<file path="src/rtl/multicycle_ctrl_pkg.sv">
// rtl/multicycle_ctrl_pkg.sv - shared encodings for the multicycle RV32I control FSM
// Purpose: state encoding, ALU opcodes, RV32I opcodes, immediate and mux selects.
// Ports: none (package).
package multicycle_ctrl_pkg;

  typedef enum logic [3:0] {
    S_FETCH    = 4'd0,
    S_DECODE   = 4'd1,
    S_MEMADR   = 4'd2,
    S_MEMREAD  = 4'd3,
    S_MEMWB    = 4'd4,
    S_MEMWRITE = 4'd5,
    S_EXECR    = 4'd6,
    S_EXECI    = 4'd7,
    S_EXECU    = 4'd8,
    S_JALRADR  = 4'd9,
    S_JAL      = 4'd10,
    S_BRANCH   = 4'd11,
    S_ALUWB    = 4'd12
  } state_e;

  // Which decode table the ALU decoder applies in the current state.
  typedef enum logic [1:0] {
    OPC_ADD    = 2'd0,
    OPC_RTYPE  = 2'd1,
    OPC_ITYPE  = 2'd2,
    OPC_BRANCH = 2'd3
  } alu_op_class_e;

  localparam logic [3:0] ALU_ADD  = 4'b0000;
  localparam logic [3:0] ALU_SUB  = 4'b0001;
  localparam logic [3:0] ALU_AND  = 4'b0010;
  localparam logic [3:0] ALU_OR   = 4'b0011;
  localparam logic [3:0] ALU_SLL  = 4'b0100;
  localparam logic [3:0] ALU_SLT  = 4'b0101;
  localparam logic [3:0] ALU_SLTU = 4'b0110;
  localparam logic [3:0] ALU_XOR  = 4'b0111;
  localparam logic [3:0] ALU_SRL  = 4'b1000;
  localparam logic [3:0] ALU_SRA  = 4'b1001;

  localparam logic [6:0] OP_LW     = 7'b0000011;
  localparam logic [6:0] OP_SW     = 7'b0100011;
  localparam logic [6:0] OP_R      = 7'b0110011;
  localparam logic [6:0] OP_I      = 7'b0010011;
  localparam logic [6:0] OP_JAL    = 7'b1101111;
  localparam logic [6:0] OP_JALR   = 7'b1100111;
  localparam logic [6:0] OP_BRANCH = 7'b1100011;
  localparam logic [6:0] OP_LUI    = 7'b0110111;
  localparam logic [6:0] OP_AUIPC  = 7'b0010111;

  localparam logic [2:0] IMM_I = 3'b000;
  localparam logic [2:0] IMM_S = 3'b001;
  localparam logic [2:0] IMM_B = 3'b010;
  localparam logic [2:0] IMM_J = 3'b011;
  localparam logic [2:0] IMM_U = 3'b100;

  localparam logic       ADR_PC     = 1'b0;
  localparam logic       ADR_RESULT = 1'b1;

  localparam logic [1:0] SRCA_PC    = 2'b00;
  localparam logic [1:0] SRCA_OLDPC = 2'b01;
  localparam logic [1:0] SRCA_RS1   = 2'b10;
  localparam logic [1:0] SRCA_ZERO  = 2'b11;

  localparam logic [1:0] SRCB_RS2   = 2'b00;
  localparam logic [1:0] SRCB_IMM   = 2'b01;
  localparam logic [1:0] SRCB_FOUR  = 2'b10;

  localparam logic [1:0] RES_ALUOUT = 2'b00;
  localparam logic [1:0] RES_DATA   = 2'b01;
  localparam logic [1:0] RES_ALU    = 2'b10;

  // Immediate format is a pure function of the opcode, independent of state.
  function automatic logic [2:0] imm_src_for(input logic [6:0] opcode);
    case (opcode)
      OP_SW:            imm_src_for = IMM_S;
      OP_BRANCH:        imm_src_for = IMM_B;
      OP_JAL:           imm_src_for = IMM_J;
      OP_LUI, OP_AUIPC: imm_src_for = IMM_U;
      default:          imm_src_for = IMM_I;
    endcase
  endfunction

endpackage

</file>
<file path="src/rtl/multicycle_ctrl_if.sv">
// rtl/multicycle_ctrl_if.sv - controller-to-datapath bundle for the multicycle core
// Purpose: groups the IR fields, status flags and all control outputs.
// Ports: master = controller (drives enables/selects/alu_ctrl), slave = datapath.
interface multicycle_ctrl_if;
  logic [6:0] opcode;
  logic [2:0] funct3;
  logic       funct7b5;
  logic       zero;
  logic       mem_ready;

  logic       pc_write;
  logic       ir_write;
  logic       mem_write;
  logic       reg_write;
  logic       adr_src;
  logic [1:0] alu_src_a;
  logic [1:0] alu_src_b;
  logic [1:0] result_src;
  logic [2:0] imm_src;
  logic [3:0] alu_ctrl;
  logic       illegal_op;

  modport master (
    input  opcode, funct3, funct7b5, zero, mem_ready,
    output pc_write, ir_write, mem_write, reg_write, adr_src,
           alu_src_a, alu_src_b, result_src, imm_src, alu_ctrl, illegal_op
  );

  modport slave (
    output opcode, funct3, funct7b5, zero, mem_ready,
    input  pc_write, ir_write, mem_write, reg_write, adr_src,
           alu_src_a, alu_src_b, result_src, imm_src, alu_ctrl, illegal_op
  );
endinterface

</file>
<file path="src/rtl/multicycle_ctrl_alu_decoder.sv">
// rtl/multicycle_ctrl_alu_decoder.sv - maps op class, funct3, funct7b5 to alu_ctrl
// Purpose: combinational ALU opcode decode.
// Ports: op_class_i, funct3_i, funct7b5_i in; alu_ctrl_o out (4-bit ALU opcode).
module multicycle_ctrl_alu_decoder
  import multicycle_ctrl_pkg::*;
(
  input  alu_op_class_e op_class_i,
  input  logic [2:0]    funct3_i,
  input  logic          funct7b5_i,
  output logic [3:0]    alu_ctrl_o
);

  always_comb begin
    alu_ctrl_o = ALU_ADD;
    case (op_class_i)
      OPC_BRANCH: begin
        // beq/bne compare by subtraction; signed/unsigned pairs use SLT/SLTU.
        case (funct3_i[2:1])
          2'b10:   alu_ctrl_o = ALU_SLT;
          2'b11:   alu_ctrl_o = ALU_SLTU;
          default: alu_ctrl_o = ALU_SUB;
        endcase
      end
      OPC_RTYPE, OPC_ITYPE: begin
        case (funct3_i)
          // funct7b5 on an I-type add is immediate bits, not a SUB request.
          3'b000:  alu_ctrl_o = (op_class_i == OPC_RTYPE && funct7b5_i) ? ALU_SUB : ALU_ADD;
          3'b001:  alu_ctrl_o = ALU_SLL;
          3'b010:  alu_ctrl_o = ALU_SLT;
          3'b011:  alu_ctrl_o = ALU_SLTU;
          3'b100:  alu_ctrl_o = ALU_XOR;
          3'b101:  alu_ctrl_o = funct7b5_i ? ALU_SRA : ALU_SRL;
          3'b110:  alu_ctrl_o = ALU_OR;
          default: alu_ctrl_o = ALU_AND;
        endcase
      end
      default: alu_ctrl_o = ALU_ADD;
    endcase
  end

endmodule

</file>
<file path="src/rtl/multicycle_ctrl.sv">
// rtl/multicycle_ctrl.sv - control FSM for the multicycle RV32I datapath
// Purpose: sequences fetch/decode/execute/memory/writeback and drives datapath controls.
// Ports: clk (rising edge), reset (async, active-low), ctrl (multicycle_ctrl_if.master):
//        IR fields, zero and mem_ready in; write enables, mux selects, imm_src,
//        alu_ctrl and illegal_op out.
module multicycle_ctrl
  import multicycle_ctrl_pkg::*;
(
  input  logic                clk,
  input  logic                reset,
  multicycle_ctrl_if.master   ctrl
);

  state_e        state_q;
  state_e        state_d;
  alu_op_class_e op_class_c;

  logic       pc_write_c;
  logic       ir_write_c;
  logic       mem_write_c;
  logic       reg_write_c;
  logic       illegal_c;
  logic       adr_src_c;
  logic [1:0] src_a_c;
  logic [1:0] src_b_c;
  logic [1:0] result_c;
  logic       branch_taken_c;

  always_ff @(posedge clk or negedge reset) begin
    if (!reset) begin
      state_q <= S_FETCH;
    end else begin
      state_q <= state_d;
    end
  end

  // zero reflects the compare op chosen for the branch; SLT/SLTU give 1 when
  // less-than, so zero=0 means "less" and zero=1 means "greater or equal".
  always_comb begin
    branch_taken_c = 1'b0;
    case (ctrl.funct3)
      3'b000:         branch_taken_c = ctrl.zero;
      3'b001:         branch_taken_c = ~ctrl.zero;
      3'b100, 3'b110: branch_taken_c = ~ctrl.zero;
      3'b101, 3'b111: branch_taken_c = ctrl.zero;
      default:        branch_taken_c = 1'b0;
    endcase
  end

  always_comb begin
    state_d     = state_q;
    pc_write_c  = 1'b0;
    ir_write_c  = 1'b0;
    mem_write_c = 1'b0;
    reg_write_c = 1'b0;
    illegal_c   = 1'b0;
    adr_src_c   = ADR_PC;
    src_a_c     = SRCA_PC;
    src_b_c     = SRCB_RS2;
    result_c    = RES_ALUOUT;
    op_class_c  = OPC_ADD;

    case (state_q)
      S_FETCH: begin
        src_b_c  = SRCB_FOUR;
        result_c = RES_ALU;
        if (ctrl.mem_ready) begin
          ir_write_c = 1'b1;
          pc_write_c = 1'b1;
          state_d    = S_DECODE;
        end
      end
      S_DECODE: begin
        // Old PC + imm lands in ALU-out for a later branch/jal target.
        src_a_c = SRCA_OLDPC;
        src_b_c = SRCB_IMM;
        case (ctrl.opcode)
          OP_LW, OP_SW:     state_d = S_MEMADR;
          OP_R:             state_d = S_EXECR;
          OP_I:             state_d = S_EXECI;
          OP_LUI, OP_AUIPC: state_d = S_EXECU;
          OP_JAL:           state_d = S_JAL;
          OP_JALR:          state_d = S_JALRADR;
          OP_BRANCH:        state_d = S_BRANCH;
          default: begin
            illegal_c = 1'b1;
            state_d   = S_FETCH;
          end
        endcase
      end
      S_MEMADR: begin
        src_a_c = SRCA_RS1;
        src_b_c = SRCB_IMM;
        state_d = (ctrl.opcode == OP_LW) ? S_MEMREAD : S_MEMWRITE;
      end
      S_MEMREAD: begin
        adr_src_c = ADR_RESULT;
        if (ctrl.mem_ready) begin
          state_d = S_MEMWB;
        end
      end
      S_MEMWB: begin
        result_c    = RES_DATA;
        reg_write_c = 1'b1;
        state_d     = S_FETCH;
      end
      S_MEMWRITE: begin
        adr_src_c   = ADR_RESULT;
        mem_write_c = 1'b1;
        if (ctrl.mem_ready) begin
          state_d = S_FETCH;
        end
      end
      S_EXECR: begin
        src_a_c    = SRCA_RS1;
        src_b_c    = SRCB_RS2;
        op_class_c = OPC_RTYPE;
        state_d    = S_ALUWB;
      end
      S_EXECI: begin
        src_a_c    = SRCA_RS1;
        src_b_c    = SRCB_IMM;
        op_class_c = OPC_ITYPE;
        state_d    = S_ALUWB;
      end
      S_EXECU: begin
        src_a_c = (ctrl.opcode == OP_LUI) ? SRCA_ZERO : SRCA_OLDPC;
        src_b_c = SRCB_IMM;
        state_d = S_ALUWB;
      end
      S_JALRADR: begin
        // rs1 + imm replaces the DECODE-time target in ALU-out.
        src_a_c = SRCA_RS1;
        src_b_c = SRCB_IMM;
        state_d = S_JAL;
      end
      S_JAL: begin
        // PC <- target from ALU-out while the ALU forms the link value old PC + 4.
        src_a_c    = SRCA_OLDPC;
        src_b_c    = SRCB_FOUR;
        result_c   = RES_ALUOUT;
        pc_write_c = 1'b1;
        state_d    = S_ALUWB;
      end
      S_ALUWB: begin
        result_c    = RES_ALUOUT;
        reg_write_c = 1'b1;
        state_d     = S_FETCH;
      end
      S_BRANCH: begin
        src_a_c    = SRCA_RS1;
        src_b_c    = SRCB_RS2;
        result_c   = RES_ALUOUT;
        op_class_c = OPC_BRANCH;
        pc_write_c = branch_taken_c;
        state_d    = S_FETCH;
      end
      default: begin
        state_d = S_FETCH;
      end
    endcase
  end

  multicycle_ctrl_alu_decoder u_alu_decoder (
    .op_class_i (op_class_c),
    .funct3_i   (ctrl.funct3),
    .funct7b5_i (ctrl.funct7b5),
    .alu_ctrl_o (ctrl.alu_ctrl)
  );

  // Any write during reset would corrupt architectural state, so gate them here.
  assign ctrl.pc_write   = pc_write_c & reset;
  assign ctrl.ir_write   = ir_write_c & reset;
  assign ctrl.mem_write  = mem_write_c & reset;
  assign ctrl.reg_write  = reg_write_c & reset;
  assign ctrl.illegal_op = illegal_c & reset;
  assign ctrl.adr_src    = adr_src_c;
  assign ctrl.alu_src_a  = src_a_c;
  assign ctrl.alu_src_b  = src_b_c;
  assign ctrl.result_src = result_c;
  assign ctrl.imm_src    = imm_src_for(ctrl.opcode);

endmodule

</file>
<file path="src/flat_wrapper.sv">
// flat-port wrapper written by rule: the top's interface ports become plain ports
module multicycle_ctrl_flat import multicycle_ctrl_pkg::*;
  (clk, reset, ctrl_opcode, ctrl_funct3, ctrl_funct7b5, ctrl_zero, ctrl_mem_ready, ctrl_pc_write, ctrl_ir_write, ctrl_mem_write, ctrl_reg_write, ctrl_adr_src, ctrl_alu_src_a, ctrl_alu_src_b, ctrl_result_src, ctrl_imm_src, ctrl_alu_ctrl, ctrl_illegal_op);
  multicycle_ctrl_if ctrl_i ();
  input  logic clk;
  input  logic reset;
  input wire logic [$bits(ctrl_i.opcode)-1:0] ctrl_opcode;
  input wire logic [$bits(ctrl_i.funct3)-1:0] ctrl_funct3;
  input wire logic [$bits(ctrl_i.funct7b5)-1:0] ctrl_funct7b5;
  input wire logic [$bits(ctrl_i.zero)-1:0] ctrl_zero;
  input wire logic [$bits(ctrl_i.mem_ready)-1:0] ctrl_mem_ready;
  output wire logic [$bits(ctrl_i.pc_write)-1:0] ctrl_pc_write;
  output wire logic [$bits(ctrl_i.ir_write)-1:0] ctrl_ir_write;
  output wire logic [$bits(ctrl_i.mem_write)-1:0] ctrl_mem_write;
  output wire logic [$bits(ctrl_i.reg_write)-1:0] ctrl_reg_write;
  output wire logic [$bits(ctrl_i.adr_src)-1:0] ctrl_adr_src;
  output wire logic [$bits(ctrl_i.alu_src_a)-1:0] ctrl_alu_src_a;
  output wire logic [$bits(ctrl_i.alu_src_b)-1:0] ctrl_alu_src_b;
  output wire logic [$bits(ctrl_i.result_src)-1:0] ctrl_result_src;
  output wire logic [$bits(ctrl_i.imm_src)-1:0] ctrl_imm_src;
  output wire logic [$bits(ctrl_i.alu_ctrl)-1:0] ctrl_alu_ctrl;
  output wire logic [$bits(ctrl_i.illegal_op)-1:0] ctrl_illegal_op;
  assign ctrl_i.opcode = ctrl_opcode;
  assign ctrl_i.funct3 = ctrl_funct3;
  assign ctrl_i.funct7b5 = ctrl_funct7b5;
  assign ctrl_i.zero = ctrl_zero;
  assign ctrl_i.mem_ready = ctrl_mem_ready;
  assign ctrl_pc_write = ctrl_i.pc_write;
  assign ctrl_ir_write = ctrl_i.ir_write;
  assign ctrl_mem_write = ctrl_i.mem_write;
  assign ctrl_reg_write = ctrl_i.reg_write;
  assign ctrl_adr_src = ctrl_i.adr_src;
  assign ctrl_alu_src_a = ctrl_i.alu_src_a;
  assign ctrl_alu_src_b = ctrl_i.alu_src_b;
  assign ctrl_result_src = ctrl_i.result_src;
  assign ctrl_imm_src = ctrl_i.imm_src;
  assign ctrl_alu_ctrl = ctrl_i.alu_ctrl;
  assign ctrl_illegal_op = ctrl_i.illegal_op;
  multicycle_ctrl u_core (.clk(clk), .reset(reset), .ctrl(ctrl_i));
endmodule
</file>
<file path="config.mk">
export PLATFORM = asap7
export DESIGN_NAME = multicycle_ctrl_flat
export DESIGN_NICKNAME = d
export VERILOG_FILES = /design/src/rtl/multicycle_ctrl_pkg.sv /design/src/rtl/multicycle_ctrl_if.sv /design/src/rtl/multicycle_ctrl_alu_decoder.sv /design/src/rtl/multicycle_ctrl.sv /design/src/flat_wrapper.sv
export SDC_FILE = /design/constraint.sdc
export NUM_CORES = 1
export LEC_CHECK = 0
export ABC_CLOCK_PERIOD_IN_PS = 530
export BUFFER_PORTS_ARGS = -buffer_cell BUFx2_ASAP7_75t_R
export CORE_MARGIN = 1
export CORE_UTILIZATION = 35
export CORNER = BC
export CTS_CLUSTER_SIZE = 40
export DETAILED_ROUTE_END_ITERATION = 10
export HOLD_SLACK_MARGIN = 10.0
export SLEW_MARGIN = 20
export SYNTH_ARGS = -nofsm -noshare
export SYNTH_HDL_FRONTEND = slang
export SYNTH_HIERARCHICAL = 1
export SYNTH_MINIMUM_KEEP_SIZE = 0
export SYNTH_SLANG_ARGS = --single-unit
</file>
<file path="constraint.sdc">
# times in ps, capacitances in fF
create_clock -name clk -period 530 [get_ports clk]
set_input_delay 53 -clock clk [delete_from_list [all_inputs] [get_ports clk]]
set_output_delay 53 -clock clk [all_outputs]
set_load 1 [all_outputs]
</file>
==> results.tsv, run 1 <==
stage	metric	value	unit
run_status	run_status	finished, final reports clean	
global_routing	gr-total-overflow	0	
synthesis	synth_area	12.5	um^2
floorplanning	row_count	21	
pwr	comb_power_share	71.8	%
clocking	numClockSinks	4	
pwr	power.switching	83.7	uW
timing	tightestPinTransition	94.1	ps
routing	via_count	1221	
placed_design	post-dp-hpwl	231	um
clocking	cts_made_buffers	3	
final_layout	areaGrowthSynthToFinish	27.3	%
pwr	power_switching_share	45.7	%
pwr	powerDensity	11500	mW/mm^2
final_layout	largest_register_ffs	4	
routing	m4WireLength	34	um
pwr	power.static_leakage	9.81	nW
synthesis	post_synthesis_cell_type_count	35	
synthesis	synth_sequential_area_ratio	12.2	%
worst_setup_path	critPathTopFamily	compound AO/OA/AOI/OAI gates	
final_layout	area.sequential	1.52	um^2
worst_setup_path	cp_cell_instances	INVx1 > AND2x2 > OA211x2 > AO21x2 > AND3x1 > INVx1 > OA211x2 > BUFx2	
worst_setup_path	crit_required	477	ps
final_layout	design.final.nets	165	
worst_setup_path	critical_path.max_stage_delay	73	ps
routing	routedLengthm2	108	um
global_routing	grt_max_degree	16	
global_routing	grt_first_pass_wirelength	481	um
final_layout	layout_top_registers	u_core/state_q: 4 flops	
worst_setup_path	worstPathMaxFanout	15	
timing	max_clock_freq	3010	MHz
final_layout	mostFrequentLayoutCell	BUFx2	
timing	finalHoldViolCount	0	
worst_setup_path	cp_slowest_cell	DFFASRHQNx1	
final_layout	n_antenna_cell	0	
clocking	clk-insertion-delay-late	25	ps
global_routing	grtUsageTotal	5.96	%
timing	final_critical_path_setup_slack	198	ps
final_layout	fillCellCount	202	
clocking	postCtsSetupBuffers	0	
timing	worst_slew_margin_rel	70.6	%
pwr	power.clock.fraction	6.4	%
final_layout	layout_common_cells	BUFx2 (36), INVx1 (15), AND3x1 (9)	
timing	final.min_clock_period	332	ps
timing	final_max_slew_viol_count	0	
job	number_of_violations_of_the_max_capacitance_limit	0	
routing	drcViolationCount	0	
timing	clock-skew-final	1.09	ps
worst_setup_path	critPathKind	flop to primary output	
floorplanning	floorplan.initialDensity	37.3	%
timing	post-route-period-util	62.7	%
floorplanning	io_pins	34	
placed_design	io_buffers	33	
pwr	worst_ir_drop_on_vdd	0.00620	V
timing	setup_viol_count_final	0	
routing	drt_pass1_iterations	2	
worst_setup_path	critical_path.n_buffers_inverters	3	
synthesis	async_reset_ff_share	100	%
final_layout	registers.top_by_ff_count	u_core/state_q	
routing	initialDrtViolationCount	33	
final_layout	final_layout_size_suffix_gt1_share	50.0	%
timing	rsz0062_at_grt	no	
placed_design	placed_area	15.6	um^2
final_layout	postLayoutCoreUtil	47.5	%
final_layout	finalInstanceArea	15.8	um^2
placed_design	place.gp.congestion	0.481	
timing	setup_total_negative_slack	0	ps
synthesis	yosys_most_used_dff	DFFASRHQNx1	
pwr	internal_power	99.3	uW
routing	wl_per_cell	1.54	um
clocking	clockRootBuffer	BUFx2	
floorplanning	core_area	33.4	um^2
clocking	clock_buffer_depth	2	
pwr	sequentialPowerShare	21.8	%
synthesis	postSynthRegisterBits	4	
worst_setup_path	setup.worst_path.end_class	primary output	
worst_setup_path	worst-endpoint-arrival	279	ps
floorplanning	die_area	63.4	um^2
pwr	overall_power_consumption	183	uW
final_layout	multiInputGateArea	9.54	um^2
placed_design	dp_slack	227	ps
synthesis	synthesis.instances	115	
routing	route.antenna.remaining_nets	0	
routing	route.m3.wl	137	um
floorplanning	floorplan.die.height	7.96	um
synthesis	post_synth.cell_area_avg	0.108	um^2
clocking	cts_hold_buffers	0	
worst_hold_path	worst_hold_path_type	input port to asynchronous set/reset pin	
routing	totalWireLength	293	um
global_routing	grt_pass1_vias	1140	
worst_setup_path	startpoint_type	flop	
clocking	worst_setup_hold_path_clk_slew	7	ps
clocking	tritoncts	built	
synthesis	yosys_warnings	34	
floorplanning	dieWidth	7.96	um
clocking	htree_num_levels	1	
routing	avgViaCountPerCell	6.43	
clocking	cts.repair.resized	0	
==> cell type report <==
cell class	instances	area share (%)
clock buffer	3	1.38
inverter	17	4.88
multi-input combinational	87	60.2
sequential	4	9.57
tap	42	7.73
tie	4	1.10
timing repair buffer	33	15.2
==> cells in the mapped netlist (4+ instances only) <==
library cell / n / share of area, %
OR3x1: 4 / 2.8
DFFASRHQNx1: 4 / 12
INVx1: 15 / 5.3
AND2x2: 5 / 3.5
NAND2x1: 8 / 5.6
AND3x1: 9 / 6.3
AO21x1: 6 / 4.2
AND4x1: 7 / 5.7
OA211x2: 7 / 6.6
BUFx2: 4 / 2.3
OAI21x1: 4 / 3.7
OA21x2: 7 / 5.7
==> cell families (layout without fill, tap and decap cells) <==
group | count (synthesis) | count (layout) | synth area share (%)
AOI/OAI and AO/OA | 34 | 34 | 29.9
buffers and inverters | 23 | 53 | 10.9
DFF | 4 | 4 | 12.2
and+or+nand+nor | 46 | 46 | 37.7
other | 1 | 4 | 0.351
xor gates and xnor gates | 6 | 6 | 7.96
adders and majority gates | 1 | 1 | 1.05
==> final timing paths <==
path / startpoint / slack, ps / end / cells past startpoint
max reg2reg: u_core/state_q[1] / 326 / u_core/state_q[2] / 5
min in group clk: ctrl_opcode[5] / 57 / u_core/state_q[0] / 3
max: u_core/state_q[2] / 198 / ctrl_alu_ctrl[0] / 8
min: reset / 27 / u_core/state_q[3] / 1
min reg2reg: u_core/state_q[1] / 74 / u_core/state_q[1] / 1
max in group asynchronous: reset / 494 / u_core/state_q[1] / 1
==> metal layers <==
metal / track usage, % / share of wire (%) / up-vias
M2: 13.5 / 37 / 638
M6: 0 / 0 / 0
M1: - / - / 480
M4: 1.98 / 12 / 18
M3: 11.7 / 47 / 85
M7: 0 / 0 / -
M5: 1.98 / 4.4 / 0
==> power groups by stage <==
stage	logic, mW	clock network [mW]	registers [mW]
after floorplan	0.118	0	0.0263
after global placement	0.131	0	0.0397
after detailed placement	0.132	0	0.0405
after CTS	0.132	0.0120	0.0401
after global routing	0.137	0.0126	0.0413
final	0.131	0.0118	0.0399
==> per-stage QoR <==
stage	hold slack [ps]	instances
floorplan	36.1	118
global placement	58.4	187
detailed placement	58.3	187
CTS	26.5	190
global route	25.3	190
finish	26.5	190
Power figures use the tool's default switching activity.
==> inputs of run 2 (changes only) <==
--- a/config.mk
+++ b/config.mk
@@ -5,7 +5,8 @@
 export SDC_FILE = /design/constraint.sdc
 export NUM_CORES = 1
 export LEC_CHECK = 0
-export ABC_CLOCK_PERIOD_IN_PS = 530
+export ABC_AREA = 1
+export ABC_CLOCK_PERIOD_IN_PS = 305
 export BUFFER_PORTS_ARGS = -buffer_cell BUFx2_ASAP7_75t_R
 export CORE_MARGIN = 1
 export CORE_UTILIZATION = 35
==> constraint.sdc (replaced) <==
# times in ps, capacitances in fF
create_clock -name clk -period 305 [get_ports clk]
set_input_delay 30.5 -clock clk [delete_from_list [all_inputs] [get_ports clk]]
set_output_delay 30.5 -clock clk [all_outputs]
set_load 1 [all_outputs]
==> run 2 against run 1 <==
Worst setup slack got worse by 190 ps. Register-to-register slack got worse by 210 ps. Sequential cell count did not move. Critical path depth did not move. Total power rose by 67%. Die area rose by 13%. Combinational power rose by 78%. Final area rose by 16%. Synthesized cell count rose by 23%. Clock-buffer cell count did not move. Worst hold slack got worse by 11 ps. Non-clock buffer count rose by 1. Highest routed layer unchanged.
==> results.tsv, run 2 <==
stage	metric	value	unit	change
final_layout	final_layout_size_suffix_gt1_share	36.5	%	-13 points
final_layout	registers.top_by_ff_count	u_core/state_q		
synthesis	yosys_warnings	34		unchanged
placed_design	place.gp.congestion	0.493		+2.4%
pwr	worst_ir_drop_on_vdd	0.00494	V	-20%
global_routing	grtUsageTotal	5.45	%	-0.51 points
synthesis	synth_top_cells_by_area	NAND2x1 (14%), NOR2x1 (13%), DFFASRHQNx1 (10%), NAND3x1 (6.5%), AOI21x1 (5.6%)		
floorplanning	floorplan.initialDensity	36.8	%	-0.48 points
timing	finalHoldViolCount	0		unchanged
routing	avgViaCountPerCell	5.53		-14%
synthesis	yosys.cell_count.top_type	NAND2x1		
worst_setup_path	startpoint_type	flop		
placed_design	post-dp-hpwl	273	um	+18%
clocking	worst_setup_hold_path_clk_slew	7	ps	about the same
final_layout	finalNonFillerCells	224		+18%
pwr	power_switching_share	55.1	%	+9.3 points
final_layout	layout_common_cells	BUFx2 (37), NAND2x1 (23), NOR2x1 (22)		
timing	post-route-period-util	95.9	%	
worst_setup_path	crit_required	275	ps	-202 ps
clocking	cts_made_buffers	3		unchanged
global_routing	grt_first_pass_wirelength	506	um	+5.2%
clocking	htree_num_levels	1		unchanged
global_routing	grt_pass1_vias	1264		+11%
final_layout	n_antenna_cell	0		unchanged
timing	hold-worst-slack	15.2	ps	-11.3 ps
final_layout	mostFrequentLayoutCell	BUFx2		
synthesis	synth_sequential_area_ratio	10.3	%	-1.9 points
final_layout	fillCellCount	234		+16%
final_layout	postLayoutCoreUtil	46.2	%	-1.3 points
timing	setup_total_negative_slack	0	ps	unchanged
worst_setup_path	worstPathMaxFanout	6		-9
routing	drt_pass1_iterations	2		unchanged
final_layout	layout_top_registers	u_core/state_q: 4 flops		
final_layout	largest_register_ffs	4		unchanged
job	number_of_violations_of_the_max_capacitance_limit	0		unchanged
routing	initialDrtViolationCount	28		-15%
worst_setup_path	setup.worst_path.end_class	primary output		
worst_setup_path	critPathKind	flop to primary output		
synthesis	post_synthesis_cell_type_count	32		-8.6%
pwr	comb_power_share	76.2	%	+4.4 points
routing	wl_per_cell	1.33	um	-14%
synthesis	synthesis.instances	141		+23%
timing	final.min_clock_period	292	ps	
pwr	power.clock.fraction	6.6	%	+0.2 points
synthesis	synth_top_area_share	13.7	%	+1.5 points
routing	route.antenna.remaining_nets	0		unchanged
timing	clock-skew-final	0.812	ps	-0.278 ps
timing	setup_viol_count_final	0		unchanged
clocking	postCtsSetupBuffers	0		unchanged
clocking	clockRootBuffer	BUFx2		
pwr	internal_power	137	uW	+38%
floorplanning	dieWidth	8.48	um	+6.5%
floorplanning	floorplan.die.height	8.48	um	+6.5%
worst_hold_path	worst_hold_path_type	input port to asynchronous set/reset pin		
final_layout	areaGrowthSynthToFinish	25.4	%	
synthesis	yosys_most_used_dff	DFFASRHQNx1		
timing	worst_slew_margin_rel	75.3	%	+4.7 points
pwr	power.static_leakage	10.8	nW	+10%
placed_design	post-place-cells	220		+18%
synthesis	post_synth.cell_area_avg	0.104	um^2	-3.7%
clocking	clock_buffer_depth	2		unchanged
worst_setup_path	rrSetupSlack	117	ps	-210 ps
floorplanning	row_count	23		+9.5%
global_routing	grt_max_degree	9		-7
synthesis	synth_top_area_cell	NAND2x1		
clocking	clk-insertion-delay-late	25	ps	about the same
run_status	run_status	finished, final reports clean		
final_layout	design.final.nets	195		+18%
pwr	powerDensity	16600	mW/mm^2	+44%
synthesis	netlist_top_cells_count	NAND2x1 (23), NOR2x1 (22), INVx1 (18)		
routing	via_count	1238		+1.4%
timing	final_max_slew_viol_count	0		unchanged
timing	tightestPinTransition	79.2	ps	-14.9 ps
floorplanning	io_pins	34		unchanged
pwr	sequentialPowerShare	17.2	%	-4.6 points
clocking	tritoncts	built		
timing	rsz0062_at_grt	no		
worst_setup_path	worst-endpoint-arrival	262	ps	-17 ps
synthesis	synth_area	14.7	um^2	+18%
timing	max_clock_freq	3420	MHz	
floorplanning	die_area	71.9	um^2	+13%
floorplanning	core_area	39.9	um^2	+20%
placed_design	io_buffers	33		unchanged
routing	drcViolationCount	0		unchanged
synthesis	postSynthRegisterBits	4		unchanged
global_routing	gr-total-overflow	0		unchanged
pwr	power.switching	168	uW	+100%
clocking	numClockSinks	4		unchanged
synthesis	async_reset_ff_share	100	%	unchanged
clocking	cts.repair.resized	0		unchanged
routing	totalWireLength	298	um	+1.7%
==> run 2: cell types whose count changed after synthesis, moves of 5 or more <==
cell and delta:
OA21x2 -5, NOR2x1 +21, NAND3x1 +6, INVx2 +6
NAND2x1 +15, AND4x1 -7, AOI21x1 +5, OA211x2 -7
==> run 2: layer usage <==
layer  wire [um]  GRT usage, %
M4            24          1.25
M7             0             0
M6             0             0
M3           149          12.0
M5            14          1.63
M2           111          11.4
==> run 2: layout make-up <==
| cell class | instances | area [um^2] | area share, % |
|---|---|---|---|
| tap | 46 | 1.34 | 7.28 |
| multi-input combinational | 104 | 11.1 | 60.4 |
| sequential | 4 | 1.52 | 8.23 |
| clock buffer | 3 | 0.219 | 1.19 |
| timing repair buffer | 34 | 2.48 | 13.4 |
| inverter | 29 | 1.57 | 8.54 |
| tie | 4 | 0.175 | 0.949 |
==> run 2: cells by family (layout without fill, tap and decap cells) <==
kind of cell,count (synthesis),in the layout,share of synthesized area (%)
AND/OR/NAND/NOR,73,73,50.9
buffers and inverters,32,66,13.7
AO/OA/AOI/OAI,29,29,22.5
flip-flops,4,4,10.3
XOR/XNOR,2,2,2.28
other,1,4,0.298
==> run 2: worst paths after layout <==
path / startpoint / depth (start not counted) / end
max: u_core/state_q[0] / 8 / ctrl_alu_ctrl[3]
min: reset / 2 / u_core/state_q[1]
max reg2reg: u_core/state_q[0] / 6 / u_core/state_q[2]
min reg2reg: u_core/state_q[1] / 2 / u_core/state_q[1]
max in group asynchronous: reset / 2 / u_core/state_q[2]
min in group clk: ctrl_mem_ready / 4 / u_core/state_q[2]
==> run 2: power by group through the flow <==
stage | clock, mW | combinational, mW | sequential, mW
6_report | 0.0202 | 0.233 | 0.0525
5_1_grt | 0.0215 | 0.245 | 0.0532
4_1_cts | 0.0204 | 0.235 | 0.0525
3_5_place_dp | 0 | 0.234 | 0.0527
3_3_place_gp | 0 | 0.234 | 0.0526
2_1_floorplan | 0 | 0.208 | 0.0371
==> run 2: worst max-delay path, cell delays in order, from the launching register on <==
cell and delay, ps:
DFFASRHQNx1 73, NOR2x1 30, INVx2 17, NOR2x1 14, AO21x1 27, XNOR2x1 26
INVx2 11, AND4x2 24, BUFx2 14
==> run 2: through the flow <==
stage          area (um^2)  worst slack (ps)  total power [mW]
3_3_place_gp          18.1              42.8             0.287
6_report              18.4              12.5             0.305
2_1_floorplan         14.8              86.1             0.245
4_1_cts               18.4              12.7             0.308
5_1_grt               18.4              4.43             0.319
3_5_place_dp          18.1              39.6             0.287
==> run 2: repair_timing <==
| action | in CTS | in global routing |
|---|---|---|
| hold buffers | 1 | 0 |
| endpoints found under the setup margin | 0 | 0 |
| hold endpoints to repair | 4 | 0 |
==> inputs of run 3 (changes only) <==
--- a/config.mk
+++ b/config.mk
@@ -6,13 +6,13 @@
 export NUM_CORES = 1
 export LEC_CHECK = 0
 export ABC_AREA = 1
-export ABC_CLOCK_PERIOD_IN_PS = 305
 export BUFFER_PORTS_ARGS = -buffer_cell BUFx2_ASAP7_75t_R
 export CORE_MARGIN = 1
 export CORE_UTILIZATION = 35
 export CORNER = BC
 export CTS_CLUSTER_SIZE = 40
 export DETAILED_ROUTE_END_ITERATION = 10
+export GPL_ROUTABILITY_DRIVEN = 0
 export HOLD_SLACK_MARGIN = 10.0
 export SLEW_MARGIN = 20
 export SYNTH_ARGS = -nofsm -noshare
==> constraint.sdc (replaced) <==
# times in ps, capacitances in fF
create_clock -name clk -period 305 [get_ports clk]
set_input_delay 30.5 -clock clk [delete_from_list [all_inputs] [get_ports clk]]
set_output_delay 30.5 -clock clk [all_outputs]
set_load 0.5 [all_outputs]
==> run 3 against run 2 <==
First-iteration DRC count shrank 61%. Non-clock buffer count is the same. Register-to-register slack barely moved. Sequential share of layout area is the same. Clock skew about the same. Critical path depth stayed put. Sequential power about the same. Via count is 5.4% lower. Sequential cell count did not move. Final area did not move. Clock power about the same. Worst setup slack better by 0.33 ps. Critical path type unchanged. Critical endpoint unchanged. Largest cell class unchanged. Largest power group unchanged.
==> results.tsv, run 3 (same netlist as run 2, synthesis figures left out) <==
stage	metric	value	unit	change
run_status	run_status	finished, final reports clean		
clocking	clock_buffer_depth	2		unchanged
timing	clock-skew-final	0.785	ps	-0.0266 ps
final_layout	mostFrequentLayoutCell	BUFx2		
timing	final_max_slew_viol_count	0		unchanged
floorplanning	row_count	23		unchanged
worst_setup_path	startpoint_type	flop		
final_layout	finalInstanceArea	18.4	um^2	unchanged
routing	via_count	1171		-5.4%
clocking	clk-insertion-delay-late	25	ps	about the same
timing	setup_total_negative_slack	0	ps	unchanged
placed_design	placed_area	18.1	um^2	unchanged
pwr	worst_ir_drop_on_vdd	0.00524	V	+6.0%
routing	avgViaCountPerCell	5.23		-5.4%
clocking	worst_setup_hold_path_clk_slew	7	ps	about the same
final_layout	areaGrowthSynthToFinish	25.4	%	unchanged
clocking	clockRootBuffer	BUFx2		
placed_design	io_buffers	33		unchanged
worst_setup_path	critPathKind	flop to primary output		
global_routing	grtUsageTotal	5.38	%	-0.063 points
final_layout	design.final.nets	195		unchanged
pwr	overall_power_consumption	299	uW	-2.0%
routing	route.antenna.remaining_nets	0		unchanged
placed_design	dp_slack	40.0	ps	+0.414 ps
timing	final.min_clock_period	292	ps	-0.335 ps
global_routing	grt_max_degree	9		unchanged
final_layout	final_layout_size_suffix_gt1_share	36.5	%	unchanged
floorplanning	floorplan.initialDensity	36.8	%	unchanged
clocking	htree_num_levels	1		unchanged
timing	worst_slew_margin_rel	75.0	%	-0.22 points
floorplanning	io_pins	34		unchanged
timing	post-route-period-util	95.8	%	-0.11 points
timing	rsz0062_at_grt	no		
timing	finalHoldViolCount	0		unchanged
worst_setup_path	setup.worst_path.end_class	primary output		
clocking	numClockSinks	4		unchanged
final_layout	registers.top_by_ff_count	u_core/state_q		
worst_hold_path	worst_hold_path_type	input port to asynchronous set/reset pin		
job	number_of_violations_of_the_max_capacitance_limit	0		unchanged
timing	tightestPinTransition	79.9	ps	+0.709 ps
final_layout	finalNonFillerCells	224		unchanged
routing	initialDrtViolationCount	11		-61%
floorplanning	dieWidth	8.48	um	unchanged
timing	final_critical_path_setup_slack	12.9	ps	+0.335 ps
pwr	power.static_leakage	10.8	nW	unchanged
timing	setup_viol_count_final	0		unchanged
routing	totalWireLength	297	um	-0.34%
clocking	postCtsSetupBuffers	0		unchanged
global_routing	gr-total-overflow	0		unchanged
placed_design	post-place-cells	220		unchanged
final_layout	largest_register_ffs	4		unchanged
clocking	cts_made_buffers	3		unchanged
worst_setup_path	crit_required	275	ps	about the same
pwr	powerDensity	16200	mW/mm^2	-2.0%
placed_design	post-dp-hpwl	273	um	+0.15%
final_layout	n_antenna_cell	0		unchanged
clocking	tritoncts	built		
final_layout	layout_common_cells	BUFx2 (37), NAND2x1 (23), NOR2x1 (22)		
final_layout	layout_top_registers	u_core/state_q: 4 flops		
worst_setup_path	worstPathMaxFanout	6		unchanged
floorplanning	floorplan.die.height	8.48	um	unchanged
routing	drcViolationCount	0		unchanged
floorplanning	die_area	71.9	um^2	unchanged
floorplanning	core_area	39.9	um^2	unchanged
worst_setup_path	worst-endpoint-arrival	262	ps	about the same
global_routing	grt_pass1_vias	1201		-5.0%
routing	drt_pass1_iterations	2		unchanged
global_routing	grt_first_pass_wirelength	502	um	-0.79%
routing	wl_per_cell	1.33	um	-0.34%
timing	max_clock_freq	3420	MHz	+0.11%
run 3: cell counts in the layout (fill, tap and decap cells not counted):
No cell type changed its count.
run 3: final timing paths:
check,cells after the start,endpoint,from,slack [ps]
max,8,ctrl_alu_ctrl[3],u_core/state_q[0],13
min,2,u_core/state_q[1],reset,15
max reg2reg,6,u_core/state_q[2],u_core/state_q[0],116
min reg2reg,3,u_core/state_q[2],u_core/state_q[2],75
max in group asynchronous,2,u_core/state_q[3],reset,281
min in group clk,4,u_core/state_q[2],ctrl_mem_ready,33
run 3: layer usage:
metal / part of all wire [%] / routed length [um] / track usage [%]
M7: 0 / 0 / 0
M6: 0 / 0 / 0
M5: 4.7 / 14 / 1.63
M4: 8.1 / 24 / 1.31
M3: 50 / 148 / 11.6
M2: 37 / 109 / 11.4
run 3: final cells by class:
cell class | instances | area, um^2
fill | 230 | 21.5
multi-input combinational | 104 | 11.1
timing repair buffer | 34 | 2.48
inverter | 29 | 1.57
sequential | 4 | 1.52
tap | 46 | 1.34
clock buffer | 3 | 0.219
tie | 4 | 0.175
run 3: critical path, cell delays in order, from the launching register on:
cell and delay [ps]:
DFFASRHQNx1 73, NOR2x1 31, INVx2 17, NOR2x1 14, AO21x1 27, XNOR2x1 26
INVx2 11, AND4x2 24, BUFx2 13
run 3: stage by stage:
stage | hold slack, ps | util (%)
global placement | 35.0 | 45.5
detailed placement | 35.1 | 45.5
global route | 14.7 | 46.2
floorplan | 13.6 | -
CTS | 15.3 | 46.2
finish | 15.4 | 46.2
run 3: power by group:
part	internal [mW]	switching (mW)	total (mW)
combinational	0.0961	0.131	0.227
clock	0.0129	0.00726	0.0202
sequential	0.0280	0.0245	0.0524
run 3: repair_timing:
action / CTS / global route
hold buffers: 1 / 0
resized for setup: 0 / 0
hold endpoints to repair: 4 / 0
